### src/rtl/adder_share_sequencer.sv
// Two-requester arbiter that runs 32-bit add/sub as two passes through one
// shared 16-bit adder. Define ARB_FIXED_PRIO_EN for fixed priority (req 0 wins).
module adder_share_sequencer #(
   parameter int ADD_W = 16
) (
   input  logic               clk,
   input  logic               rst,
   input  logic [1:0]         req,
   input  logic [1:0]         sub,
   input  logic [2*ADD_W-1:0] op_a0,
   input  logic [2*ADD_W-1:0] op_b0,
   input  logic [2*ADD_W-1:0] op_a1,
   input  logic [2*ADD_W-1:0] op_b1,
   output logic [1:0]         ack,
   output logic [1:0]         done,
   output logic [2*ADD_W-1:0] result,
   output logic               cout,
   output logic               ovf,
   output logic [ADD_W-1:0]   add_in1,
   output logic [ADD_W-1:0]   add_in2,
   output logic               add_cin,
   input  logic [ADD_W-1:0]   add_sum,
   input  logic               add_cout
);

   localparam int W = 2 * ADD_W;

   typedef enum logic [1:0] {
      IDLE,
      LO,
      HI,
      DONE
   } state_t;

   state_t           state;
   state_t           nxt;
   logic [W-1:0]     a_q;
   logic [W-1:0]     bx_q;
   logic             sub_q;
   logic             owner_q;
   logic             c16_q;
   logic [ADD_W-1:0] lo_q;
   logic [1:0]       grant;
   logic             win;
   logic [W-1:0]     sel_a;
   logic [W-1:0]     sel_b;
   logic             sel_sub;
`ifndef ARB_FIXED_PRIO_EN
   logic             last_q;
`endif

   always_comb begin
      grant = 2'b00;
`ifdef ARB_FIXED_PRIO_EN
      if (req[0]) begin
         grant = 2'b01;
      end else if (req[1]) begin
         grant = 2'b10;
      end
`else
      // A lone request is already one-hot; a tie goes to the other side.
      if (req == 2'b11) begin
         grant = last_q ? 2'b01 : 2'b10;
      end else begin
         grant = req;
      end
`endif
   end

   assign win     = grant[1];
   assign sel_a   = win ? op_a1 : op_a0;
   assign sel_b   = win ? op_b1 : op_b0;
   assign sel_sub = win ? sub[1] : sub[0];

   always_comb begin
      nxt     = state;
      ack     = 2'b00;
      done    = 2'b00;
      add_in1 = '0;
      add_in2 = '0;
      add_cin = 1'b0;
      unique case (state)
         IDLE: begin
            if (|req && !rst) begin
               ack = grant;
               nxt = LO;
            end
         end
         LO: begin
            add_in1 = a_q[ADD_W-1:0];
            add_in2 = bx_q[ADD_W-1:0];
            add_cin = sub_q;
            nxt     = HI;
         end
         HI: begin
            add_in1 = a_q[W-1:ADD_W];
            add_in2 = bx_q[W-1:ADD_W];
            add_cin = c16_q;
            nxt     = DONE;
         end
         DONE: begin
            done = owner_q ? 2'b10 : 2'b01;
            nxt  = IDLE;
         end
      endcase
   end

   always_ff @(posedge clk or posedge rst) begin
      if (rst) begin
         state   <= IDLE;
         a_q     <= '0;
         bx_q    <= '0;
         sub_q   <= 1'b0;
         owner_q <= 1'b0;
         c16_q   <= 1'b0;
         lo_q    <= '0;
         result  <= '0;
         cout    <= 1'b0;
         ovf     <= 1'b0;
`ifndef ARB_FIXED_PRIO_EN
         last_q  <= 1'b1;
`endif
      end else begin
         state <= nxt;
         unique case (state)
            IDLE: begin
               if (|req) begin
                  a_q     <= sel_a;
                  // Subtract is A + ~B + 1; keep B already inverted.
                  bx_q    <= sel_sub ? ~sel_b : sel_b;
                  sub_q   <= sel_sub;
                  owner_q <= win;
`ifndef ARB_FIXED_PRIO_EN
                  last_q  <= win;
`endif
               end
            end
            LO: begin
               lo_q  <= add_sum;
               c16_q <= add_cout;
            end
            HI: begin
               result <= {add_sum, lo_q};
               cout   <= add_cout;
               ovf    <= (a_q[W-1] == bx_q[W-1]) &&
                         (add_sum[ADD_W-1] != a_q[W-1]);
            end
            DONE: begin
            end
         endcase
      end
   end

endmodule

### config.mk
export PLATFORM = ihp-sg13g2
export DESIGN_NAME = adder_share_sequencer
export DESIGN_NICKNAME = d
export VERILOG_FILES = /design/src/rtl/adder_share_sequencer.sv
export SDC_FILE = /design/constraint.sdc
export NUM_CORES = 1
export LEC_CHECK = 0
export BUFFER_PORTS_ARGS = -buffer_cell sg13g2_buf_2
export CORE_ASPECT_RATIO = 1.2
export CORE_MARGIN = 22
export CORE_UTILIZATION = 30
export CTS_BUF_LIST = sg13g2_buf_2 sg13g2_buf_4 sg13g2_buf_8
export DETAILED_ROUTE_END_ITERATION = 16
export SETUP_SLACK_MARGIN = 0.3
export SLEW_MARGIN = 30
export SYNTH_ARGS = -nofsm -noshare
export SYNTH_HDL_FRONTEND = slang
export SYNTH_SLANG_ARGS = --single-unit
### constraint.sdc
create_clock -name clk -period 3.46 [get_ports clk]
set_input_delay 0.519 -clock clk [delete_from_list [all_inputs] [get_ports clk]]
set_output_delay 0.519 -clock clk [all_outputs]
set_load 0.01 [all_outputs]
==> results of run 1 <==
layer usage:
metal,vias up,share of wire
Metal1,2639,-
Metal2,2228,0.51
Metal3,32,0.48
Metal4,0,0.0098
Metal5,-,0
state kept, by name, summed over array words and instances, names as in the netlist:
register  cells
c16_q         1
state         2
ovf           1
a_q          32
sub_q         1
bx_q         32
result       32
owner_q       1
cout          1
lo_q         16
last_q        1
cell usage in the layout, fill, tap and decap left out, types with 2 or more instances in the layout:
cell	count
a21o_1	2
a21oi_1	2
xnor2_1	64
nand2_1	98
dfrbpq_1	120
inv_1	42
and3_1	3
buf_2	221
nor2_1	5
buf_1	76
mux2_1	84
inv_2	2
buf_8	49
o21ai_1	34
nor2b_1	3
a22oi_1	66
cell families (layout without fill, tap and decap cells):
logic type	after synthesis	in the layout
muxes	84	84
xor gates and xnor gates	64	64
buffers and inverters	83	390
DFF	120	120
and+or+nand+nor	114	114
AOI/OAI and AO/OA	104	104
how the worst max path moves through the flow:
stage                               from    endpoint  slack (ns)
global placement    state[0]$_DFFE_PP0P_  add_in1[8]        1.61
global route        state[0]$_DFFE_PP0P_  add_in1[4]        1.02
CTS                 state[0]$_DFFE_PP0P_  add_in1[4]        1.20
finish              state[0]$_DFFE_PP0P_  add_in1[4]        1.24
floorplan                            rst      ack[0]        1.22
detailed placement  state[0]$_DFFE_PP0P_  add_in1[4]        1.54
per-stage QoR:
step | total power, mW | area, um2 | setup slack (ns) | hold slack [ns]
finish | 6.30 | 14200 | 1.24 | 0.279
detailed placement | 4.84 | 13000 | 1.54 | 0.275
global route | 6.64 | 14200 | 1.02 | 0.294
floorplan | 4.30 | 11300 | 1.22 | 0.261
CTS | 6.37 | 14200 | 1.20 | 0.282
global placement | 4.81 | 13000 | 1.61 | 0.272
cell type report:
cell class,count,area [um2]
clock buffer,49,1160
clock inverter,8,43.5
multi-input combinational,366,4400
sequential,120,5880
inverter,36,200
timing repair buffer,297,2560
fill,2371,23300
tightest hold or removal path, cell delays in order, from the launching register on:
cell and delay (ns):
dfrbpq_1 0.17, nand2_1 0.03, nand2_1 0.04
power breakdown:
group | switching [mW] | internal (mW) | total [mW]
logic | 0.860 | 0.847 | 1.71
clock network | 0.471 | 1.04 | 1.51
registers | 0.240 | 2.84 | 3.08
total | 1.57 | 4.73 | 6.30
==> results.tsv, run 1 <==
metric	value	unit
status	complete, but fails checks	
violations	max-fanout violations	
wl	25800	um
r2r_start	state[0]$_DFFE_PP0P_	
grt_pass1_wl	37500	um
crit_fanout	8	
ctsHoldBuffers	0	
grt_use_metal3	0.101	
rows	56	
fmax	450	MHz
core_area	37500	um2
grt_usage	0.0596	
whs_endpoint	a_q[14]$_DFFE_PP0P_	
vias_per_cell	5.59	
start_util	0.302	
htreeDepth	5	
root_buffer	buf_8	
grt_max_degree	17	
synth.mux.area_fraction	0.135	
maxCapViolCount	0	
dr_wl_metal4	254	um
worst_slew_pin_slew	0.290	ns
path_cells	nor2b_1, buf_1, buf_1, buf_1, a22oi_1, inv_1, buf_2	
dieArea	56900	um2
drv_fanout	1	
grtUsagemetal4	0	
cp.required	2.94	ns
nWellTaps	0	
dr.first_iter.drc_count	142	
post-cts-setup-buffer-count	0	
placedCellCount	819	
power_density	442	nW/um2
min_path_type	flop to flop	
dr.pass1.iters	4	
cts_tree	done	
ys_warn_count	1	
reg2regPathDepth	5	
synth_nets	720	
antenna_cells	0	
synth_most_common_cell	dfrbpq_1	
use_metal2	0.142	
hold_violations	0	
vdd_drop_max	6250	uV
fin_nets	1021	
cts_made_buffers	49	
synth_area_leaders	dfrbpq_1 (52%), mux2_1 (13%), xnor2_1 (8.2%), a22oi_1 (6.3%), nand2_1 (6.3%)	
r2r-end	lo_q[10]$_DFFE_PP0P_	
relSlewSlack	0.884	
min_period_over_period	0.643	
hold_depth	2	
min_from	a_q[14]$_DFFE_PP0P_	
pin_count	222	
crit_path_end_kind	output pin	
ys_seq_area_frac	0.519	
setup.worst_path.class	flop to output pin	
wl_metal2	13300	um
clk_pin_slew	0.02	ns
critical_path_arrival	1.70	ns
crit_buf_inv	5	
drive_gt1_frac	0.314	
slowest_stage	dfrbpq_1	
post-route-min-period	2.22	ns
ys_ff_latch	120	
ys.flop_type	dfrbpq_1	
cts_num_sinks	120	
ff2ff_setup_slack	1.87	ns
synthDistinctLibCells	22	
synth_compound_area_frac	0.0943	
synth_top_cell_by_area	dfrbpq_1	
vias	4899	
busiest_layer	Metal2	
setup_violations	0	
syn_area_per_cell	19.9	um2
drc	0	
post-route-util	0.380	
path_depth	7	
chipWidth	221	um
dp_hpwl	21100	um
metal3_length	12300	um
worst_path_most_repeated_cell	buf_1	
synth-xor-area-share	0.0820	
antenna_found_initial	0	
clock_latency	0.30	ns
syn_to_final_growth	25.6	%
netlist.area_leader.share	0.519	
detail-route-antenna-nets	0	
fin_cells	876	
rsz0062_at_grt	no	
cpPeakStageDelay	0.25	ns
post_drt_wl_per_cell	29.4	um
drv_slew	0	
yosys.area_share.simple	0.0774	
synthTopCellsByCount	dfrbpq_1 (120), nand2_1 (98), mux2_1 (84)	
cts_buffer_depth	3	
place_congestion	0.575	
finClkSkew	0.00309	ns
cp_top_family	buffers and inverters	
grt_pass1_vias	5422	
cts_resized	0	
io_buffers	221	
syn-cell-area	11300	um2
synthCells	569	
overflow	0	
tns	0	ns
synth_comb_area_leader	multiplexers	
die_y	257	um
critPathLaunchType	flop	
p_leak	1550	nW
(Power assumes the default switching activity.)
==> run 2, diff against run 1 <==
--- a/config.mk
+++ b/config.mk
@@ -5,6 +5,7 @@
 export SDC_FILE = /design/constraint.sdc
 export NUM_CORES = 1
 export LEC_CHECK = 0
+export ABC_AREA = 1
 export BUFFER_PORTS_ARGS = -buffer_cell sg13g2_buf_2
 export CORE_ASPECT_RATIO = 1.2
 export CORE_MARGIN = 22
==> constraint.sdc (replaced) <==
create_clock -name clk -period 1.8 [get_ports clk]
set_input_delay 0.27 -clock clk [delete_from_list [all_inputs] [get_ports clk]]
set_output_delay 0.27 -clock clk [all_outputs]
set_load 0.01 [all_outputs]
==> run 2 against run 1 <==
Net effect: the flow still finishes with violations (max-fanout violations); sequential share of layout area shrank 4.7 points; worst hold slack got worse by 0.13 ns; highest routed layer unchanged; register-to-register slack got worse by 1.4 ns; sequential power is 91% higher; largest cell class unchanged; first-iteration DRC count increased by 120%; combinational power up 130%; cell count is 46% higher; design area grew 13%; power up 100%.
==> results.tsv, run 2 <==
metric	value	unit	change
post_drt_wl_per_cell	26.2	um	was 29.4 um
ys_seq_area_frac	0.472		was 0.519
synth_compound_area_frac	0.0585		was 0.0943
drive_gt1_frac	0.237		was 0.314
synth_top_cell_by_area	dfrbpq_1		unchanged
status	complete, but fails checks		unchanged
core_area	40700	um2	was 37500 um2
vias	6886		was 4899
synth_area_leaders	dfrbpq_1 (47%), nand2_1 (22%), nand3_1 (8.5%), o21ai_1 (4.3%), inv_1 (4.3%)		was dfrbpq_1 (52%), mux2_1 (13%), xnor2_1 (8.2%), a22oi_1 (6.3%), nand2_1 (6.3%)
worst_slew_pin_slew	0.269	ns	was 0.290 ns
multiInputGateArea	5430	um2	was 4400 um2
hold_violations	0		unchanged
syn-cell-area	12500	um2	was 11300 um2
antenna_found_initial	0		unchanged
rows	58		was 56
setup_slack	0.385	ns	was 1.24 ns
syn_area_per_cell	13.3	um2	was 19.9 um2
rsz0062_at_grt	yes		was no
power	12.7	mW	was 6.30 mW
grt_use_metal3	0.108		was 0.101
cp.required	1.53	ns	was 2.94 ns
synthTopCellsByCount	nand2_1 (383), dfrbpq_1 (120), nand3_1 (117)		was dfrbpq_1 (120), nand2_1 (98), mux2_1 (84)
ys_warn_count	1		unchanged
root_buffer	buf_8		unchanged
setup_violations	0		unchanged
io_buffers	221		unchanged
min_path_type	input pin to flop		was flop to flop
synth_most_common_cell	nand2_1		was dfrbpq_1
synth.mux.area_fraction	0.0233		was 0.135
setup.worst_path.class	flop to output pin		unchanged
dr.first_iter.drc_count	317		was 142
grt_max_degree	17		unchanged
critPathLaunchType	flop		unchanged
synthCells	937		was 569
dp_hpwl	27300	um	was 21100 um
synth-xor-area-share	0		was 0.0820
post-route-util	0.395		was 0.380
cts_num_sinks	120		unchanged
drc	0		unchanged
busiest_layer	Metal2		unchanged
overflow	0		unchanged
dr.pass1.iters	4		unchanged
cts_tree	done		unchanged
drv_fanout	1		unchanged
chipWidth	230	um	was 221 um
synth_comb_area_leader	simple AND/OR/NAND/NOR gates		was multiplexers
ys.flop_type	dfrbpq_1		unchanged
maxCapViolCount	0		unchanged
grt_pass1_wl	49600	um	was 37500 um
start_util	0.306		was 0.302
p_leak	1620	nW	was 1550 nW
die_y	267	um	was 257 um
post-route-min-period	1.42	ns	
grt_pass1_vias	7090		was 5422
cts_buffer_depth	3		unchanged
dieArea	61500	um2	was 56900 um2
tns	0	ns	unchanged
yosys.area_share.simple	0.353		was 0.0774
relSlewSlack	0.893		was 0.884
place_congestion	0.533		was 0.575
antenna_cells	0		unchanged
fin_nets	1420		was 1021
crit_path_end_kind	output pin		unchanged
crit_fanout	8		unchanged
critical_path_arrival	1.15	ns	was 1.70 ns
min_period_over_period	0.786		
cts_made_buffers	49		unchanged
use_metal2	0.183		was 0.142
drv_slew	0		unchanged
violations	max-fanout violations		unchanged
layout_common_cells	nand2_1 (382), buf_2 (232), dfrbpq_1 (118)		was buf_2 (221), dfrbpq_1 (120), nand2_1 (98)
ff_latch_area	5880	um2	about the same
nFillCells	2656		was 2371
vias_per_cell	5.40		was 5.59
fmax	707	MHz	
reg_top3	a_q: 32 flops, bx_q: 32 flops, result: 32 flops		unchanged
power_density	789	nW/um2	was 442 nW/um2
ys_ff_latch	120		unchanged
post-place-ws	0.235	ns	was 1.54 ns
pin_count	222		unchanged
finClkSkew	0.00662	ns	was 0.00309 ns
wl	33400	um	was 25800 um
vdd_drop_max	12200	uV	was 6250 uV
whs	0.153	ns	was 0.279 ns
layout_commonest_cell	nand2_1		was buf_2
nWellTaps	0		unchanged
synth_nets	1088		was 720
ctsHoldBuffers	0		unchanged
syn_to_final_growth	28.9	%	was 25.6%
htreeDepth	5		unchanged
clock_latency	0.30	ns	about the same
netlist.area_leader.share	0.472		was 0.519
grtUsagemetal4	0.000912		was 0
detail-route-antenna-nets	0		unchanged
grt_usage	0.0712		was 0.0596
clk_pin_slew	0.02	ns	about the same
synthDistinctLibCells	21		was 22
[run 2: layer usage]
layer / vias to the layer above / part of all wire / wire (um)
Metal1: 3706 / - / -
Metal2: 3047 / 0.55 / 18300
Metal3: 133 / 0.43 / 14200
Metal4: 0 / 0.026 / 871
Metal5: - / 0 / 0
[run 2: final cells by class]
cell class / instances / share of cell area
flip-flops and latches: 120 / 0.366
multi-input cells: 655 / 0.338
repair buffers: 344 / 0.187
clock buffers: 49 / 0.0719
inverters: 99 / 0.0343
clock inverters: 8 / 0.00271
[run 2: final timing paths]
check | slack [ns] | depth (start not counted) | from | end
setup / recovery | 0.38 | 6 | state[1]$_DFFE_PP0P_ | add_in2[8]
min in group asynchronous | 0.21 | 2 | rst | bx_q[15]$_DFFE_PP0P_
setup reg to reg | 0.48 | 11 | last_q$_DFFE_PP1P_ | bx_q[24]$_DFFE_PP0P_
hold / removal | 0.15 | 3 | op_a0[6] | a_q[6]$_DFFE_PP0P_
max in group asynchronous | 0.89 | 5 | rst | bx_q[23]$_DFFE_PP0P_
hold reg to reg | 0.29 | 2 | lo_q[3]$_DFFE_PP0P_ | lo_q[3]$_DFFE_PP0P_
[run 2: through the flow]
stage	std cells	cell area, um2
floorplan	937	12500
finish	1275	16100
CTS	1272	16000
global placement	1208	14700
detailed placement	1208	14700
global route	1275	16100
[run 2: power breakdown]
part | total (mW) | switching (mW) | internal [mW]
sequential | 5.87 | 0.425 | 5.45
combinational | 3.85 | 2.21 | 1.65
clock | 2.95 | 0.947 | 2.00
[run 2: kinds of logic (layout without fill, tap and decap cells)]
| kind of cell | Yosys count | in the layout |
|---|---|---|
| buffers and inverters | 162 | 500 |
| AND/OR/NAND/NOR | 559 | 559 |
| multiplexers | 16 | 16 |
| flip-flops | 120 | 120 |
| AO/OA/AOI/OAI | 80 | 80 |
[run 2: critical path, stage by stage, from the launching register on]
cell	delay (ns)
dfrbpq_2	0.19
inv_4	0.05
nand2_2	0.09
buf_1	0.10
buf_2	0.13
o21ai_1	0.16
buf_2	0.13
[run 2: repair_timing]
item                       CTS  global route
gates resized for setup      5             8
setup endpoints to repair   47            41
pin swaps                    3             1
setup buffers                7             3
==> run 3, diff against run 2 <==
==> constraint.sdc (replaced) <==
create_clock -name clk -period 1.2 [get_ports clk]
set_input_delay 0.18 -clock clk [delete_from_list [all_inputs] [get_ports clk]]
set_output_delay 0.18 -clock clk [all_outputs]
set_load 0.01 [all_outputs]
==> run 3 against run 2 <==
Net effect: the run ends with max-fanout violations, negative setup slack unresolved; flip-flop and latch count unchanged; wire length is 8.5% higher; utilization increased by 8.2 points; clock power increased by 51%; global-route usage is 0.42 points higher; combinational power increased by 130%; setup slack worse by 0.48 ns.
==> results.tsv, run 3 (same netlist as run 2, synthesis figures left out) <==
metric	value	unit	change
io_buffers	221		unchanged
design_area	19400	um2	was 16100 um2
tns	-1.21	ns	was 0 ns
critical_path_arrival	1.12	ns	was 1.15 ns
fin_cells	1346		was 1275
vdd_drop_max	19600	uV	was 12200 uV
antenna_cells	0		unchanged
maxCapViolCount	0		unchanged
overflow	0		unchanged
finClkSkew	0.00578	ns	was 0.00662 ns
core_area	40700	um2	unchanged
pin_count	222		unchanged
grt_max_degree	17		unchanged
drv_fanout	1		unchanged
layout_commonest_cell	nand2_1		unchanged
critPathLaunchType	flop		unchanged
drive_gt1_frac	0.417		was 0.237
post-route-util	0.476		was 0.395
cts_tree	done		unchanged
post-route-min-period	1.30	ns	
chipWidth	230	um	unchanged
worst_slew_pin_slew	0.225	ns	was 0.269 ns
drc	0		unchanged
cts_buffer_depth	3		unchanged
p_leak	1510	nW	was 1620 nW
setup.worst_path.class	flop to output pin		unchanged
grt_pass1_vias	7313		was 7090
cts_made_buffers	49		unchanged
syn_to_final_growth	55.6	%	was 28.9%
relSlewSlack	0.910		was 0.893
crit_path_end_kind	output pin		unchanged
place_congestion	0.544		was 0.533
fin_nets	1491		was 1420
hold_violations	0		unchanged
whs	0.0584	ns	was 0.153 ns
antenna_found_initial	0		unchanged
cp.required	1.02	ns	was 1.53 ns
reg_top3	a_q: 32 flops, bx_q: 32 flops, result: 32 flops		unchanged
rows	58		unchanged
r2r-end	last_q$_DFFE_PP1P_		was bx_q[24]$_DFFE_PP0P_
fmax	771	MHz	
die_y	267	um	unchanged
grt_pass1_wl	52100	um	was 49600 um
wl	36300	um	was 33400 um
htreeDepth	5		unchanged
dr.first_iter.drc_count	459		was 317
violations	max-fanout violations, negative setup slack		was max-fanout violations
rsz0062_at_grt	yes		unchanged
clk_pin_slew	0.02	ns	about the same
cts_num_sinks	120		unchanged
r2r_start	last_q$_DFFE_PP1P_		unchanged
vias	7258		was 6886
placedInstanceArea	15300	um2	was 14700 um2
nWellTaps	0		unchanged
dp_hpwl	27800	um	was 27300 um
root_buffer	buf_8		unchanged
clock_latency	0.30	ns	about the same
drv_slew	0		unchanged
setup_violations	33		was 0
dr.pass1.iters	4		unchanged
detail-route-antenna-nets	0		unchanged
status	complete, but fails checks		unchanged
start_util	0.306		unchanged
crit_end	add_in2[5]		was add_in2[8]
power_density	1150	nW/um2	was 789 nW/um2
min_path_type	input pin to flop		unchanged
post_drt_wl_per_cell	26.9	um	was 26.2 um
crit_fanout	8		unchanged
reg2regPathDepth	15		was 11
vias_per_cell	5.39		was 5.40
dieArea	61500	um2	unchanged
ctsHoldBuffers	0		unchanged
ff2ff_setup_slack	-0.07	ns	was 0.48 ns
layout_common_cells	nand2_1 (276), buf_2 (254), dfrbpq_1 (118)		was nand2_1 (382), buf_2 (232), dfrbpq_1 (118)
critPathLaunch	state[0]$_DFFE_PP0P_		was state[1]$_DFFE_PP0P_
setup_slack	-0.0973	ns	was 0.385 ns
grt_usage	0.0754		was 0.0712
min_period_over_period	1.08		
placedCellCount	1233		was 1208
## run 3: cell types whose count changed in the layout (fill, tap and decap cells not counted), moves of 17 or more
cell	previous run	this run
nor2_2	2	19
nand2_1	382	276
buf_2	232	254
nand2_2	5	111
buf_16	0	34
buf_8	52	106
buf_1	104	59
nor2_1	20	3
## run 3: how the worst min path moves through the flow
stage | startpoint | to | slack, ns | cells past startpoint
6_report | op_a0[20] | a_q[20]$_DFFE_PP0P_ | 0.06 | 3
2_1_floorplan | lo_q[0]$_DFFE_PP0P_ | lo_q[0]$_DFFE_PP0P_ | 0.27 | 2
4_1_cts | op_a0[20] | a_q[20]$_DFFE_PP0P_ | 0.04 | 3
3_5_place_dp | lo_q[2]$_DFFE_PP0P_ | lo_q[2]$_DFFE_PP0P_ | 0.28 | 2
5_1_grt | op_a1[11] | a_q[11]$_DFFE_PP0P_ | 0.02 | 3
3_3_place_gp | lo_q[2]$_DFFE_PP0P_ | lo_q[2]$_DFFE_PP0P_ | 0.28 | 2
## run 3: per-stage QoR
stage	total power, mW	setup slack [ns]
finish	22.3	-0.0973
global route	23.5	-0.184
CTS	20.9	-0.0936
detailed placement	15.0	0.00666
global placement	14.9	0.0202
floorplan	12.2	0.241
## run 3: final cells by class
type                       instances  area [um2]
clock buffer                      49        1160
inverter                          99         572
multi-input combinational        655        5960
fill                            2401       21300
clock inverter                     8        43.5
timing repair buffer             415        5780
sequential                       120        5880
## run 3: power by group
part / switching [mW] / internal, mW
clock network: 1.44 / 3.00
logic: 4.02 / 4.96
registers: 0.698 / 8.17
total: 6.16 / 16.1
## run 3: critical path: stages (launching register included)
cell      delay, ns
dfrbpq_2       0.21
nand2_2        0.09
buf_8          0.11
buf_16         0.08
o21ai_1        0.17
buf_2          0.14
## run 3: repair_timing
action | in CTS | in global routing
hold endpoints to repair | 0 | 0
setup buffers | 37 | 19
endpoints found under the setup margin | 154 | 139
pin swaps | 38 | 63
gates resized for setup | 224 | 123
## run 3: metal layers
metal / wire [um] / part of all wire / GRT usage
Metal4: 1460 / 0.040 / 0.00295
Metal2: 20400 / 0.56 / 0.200
Metal3: 14400 / 0.40 / 0.108
Metal5: 0 / 0 / 0
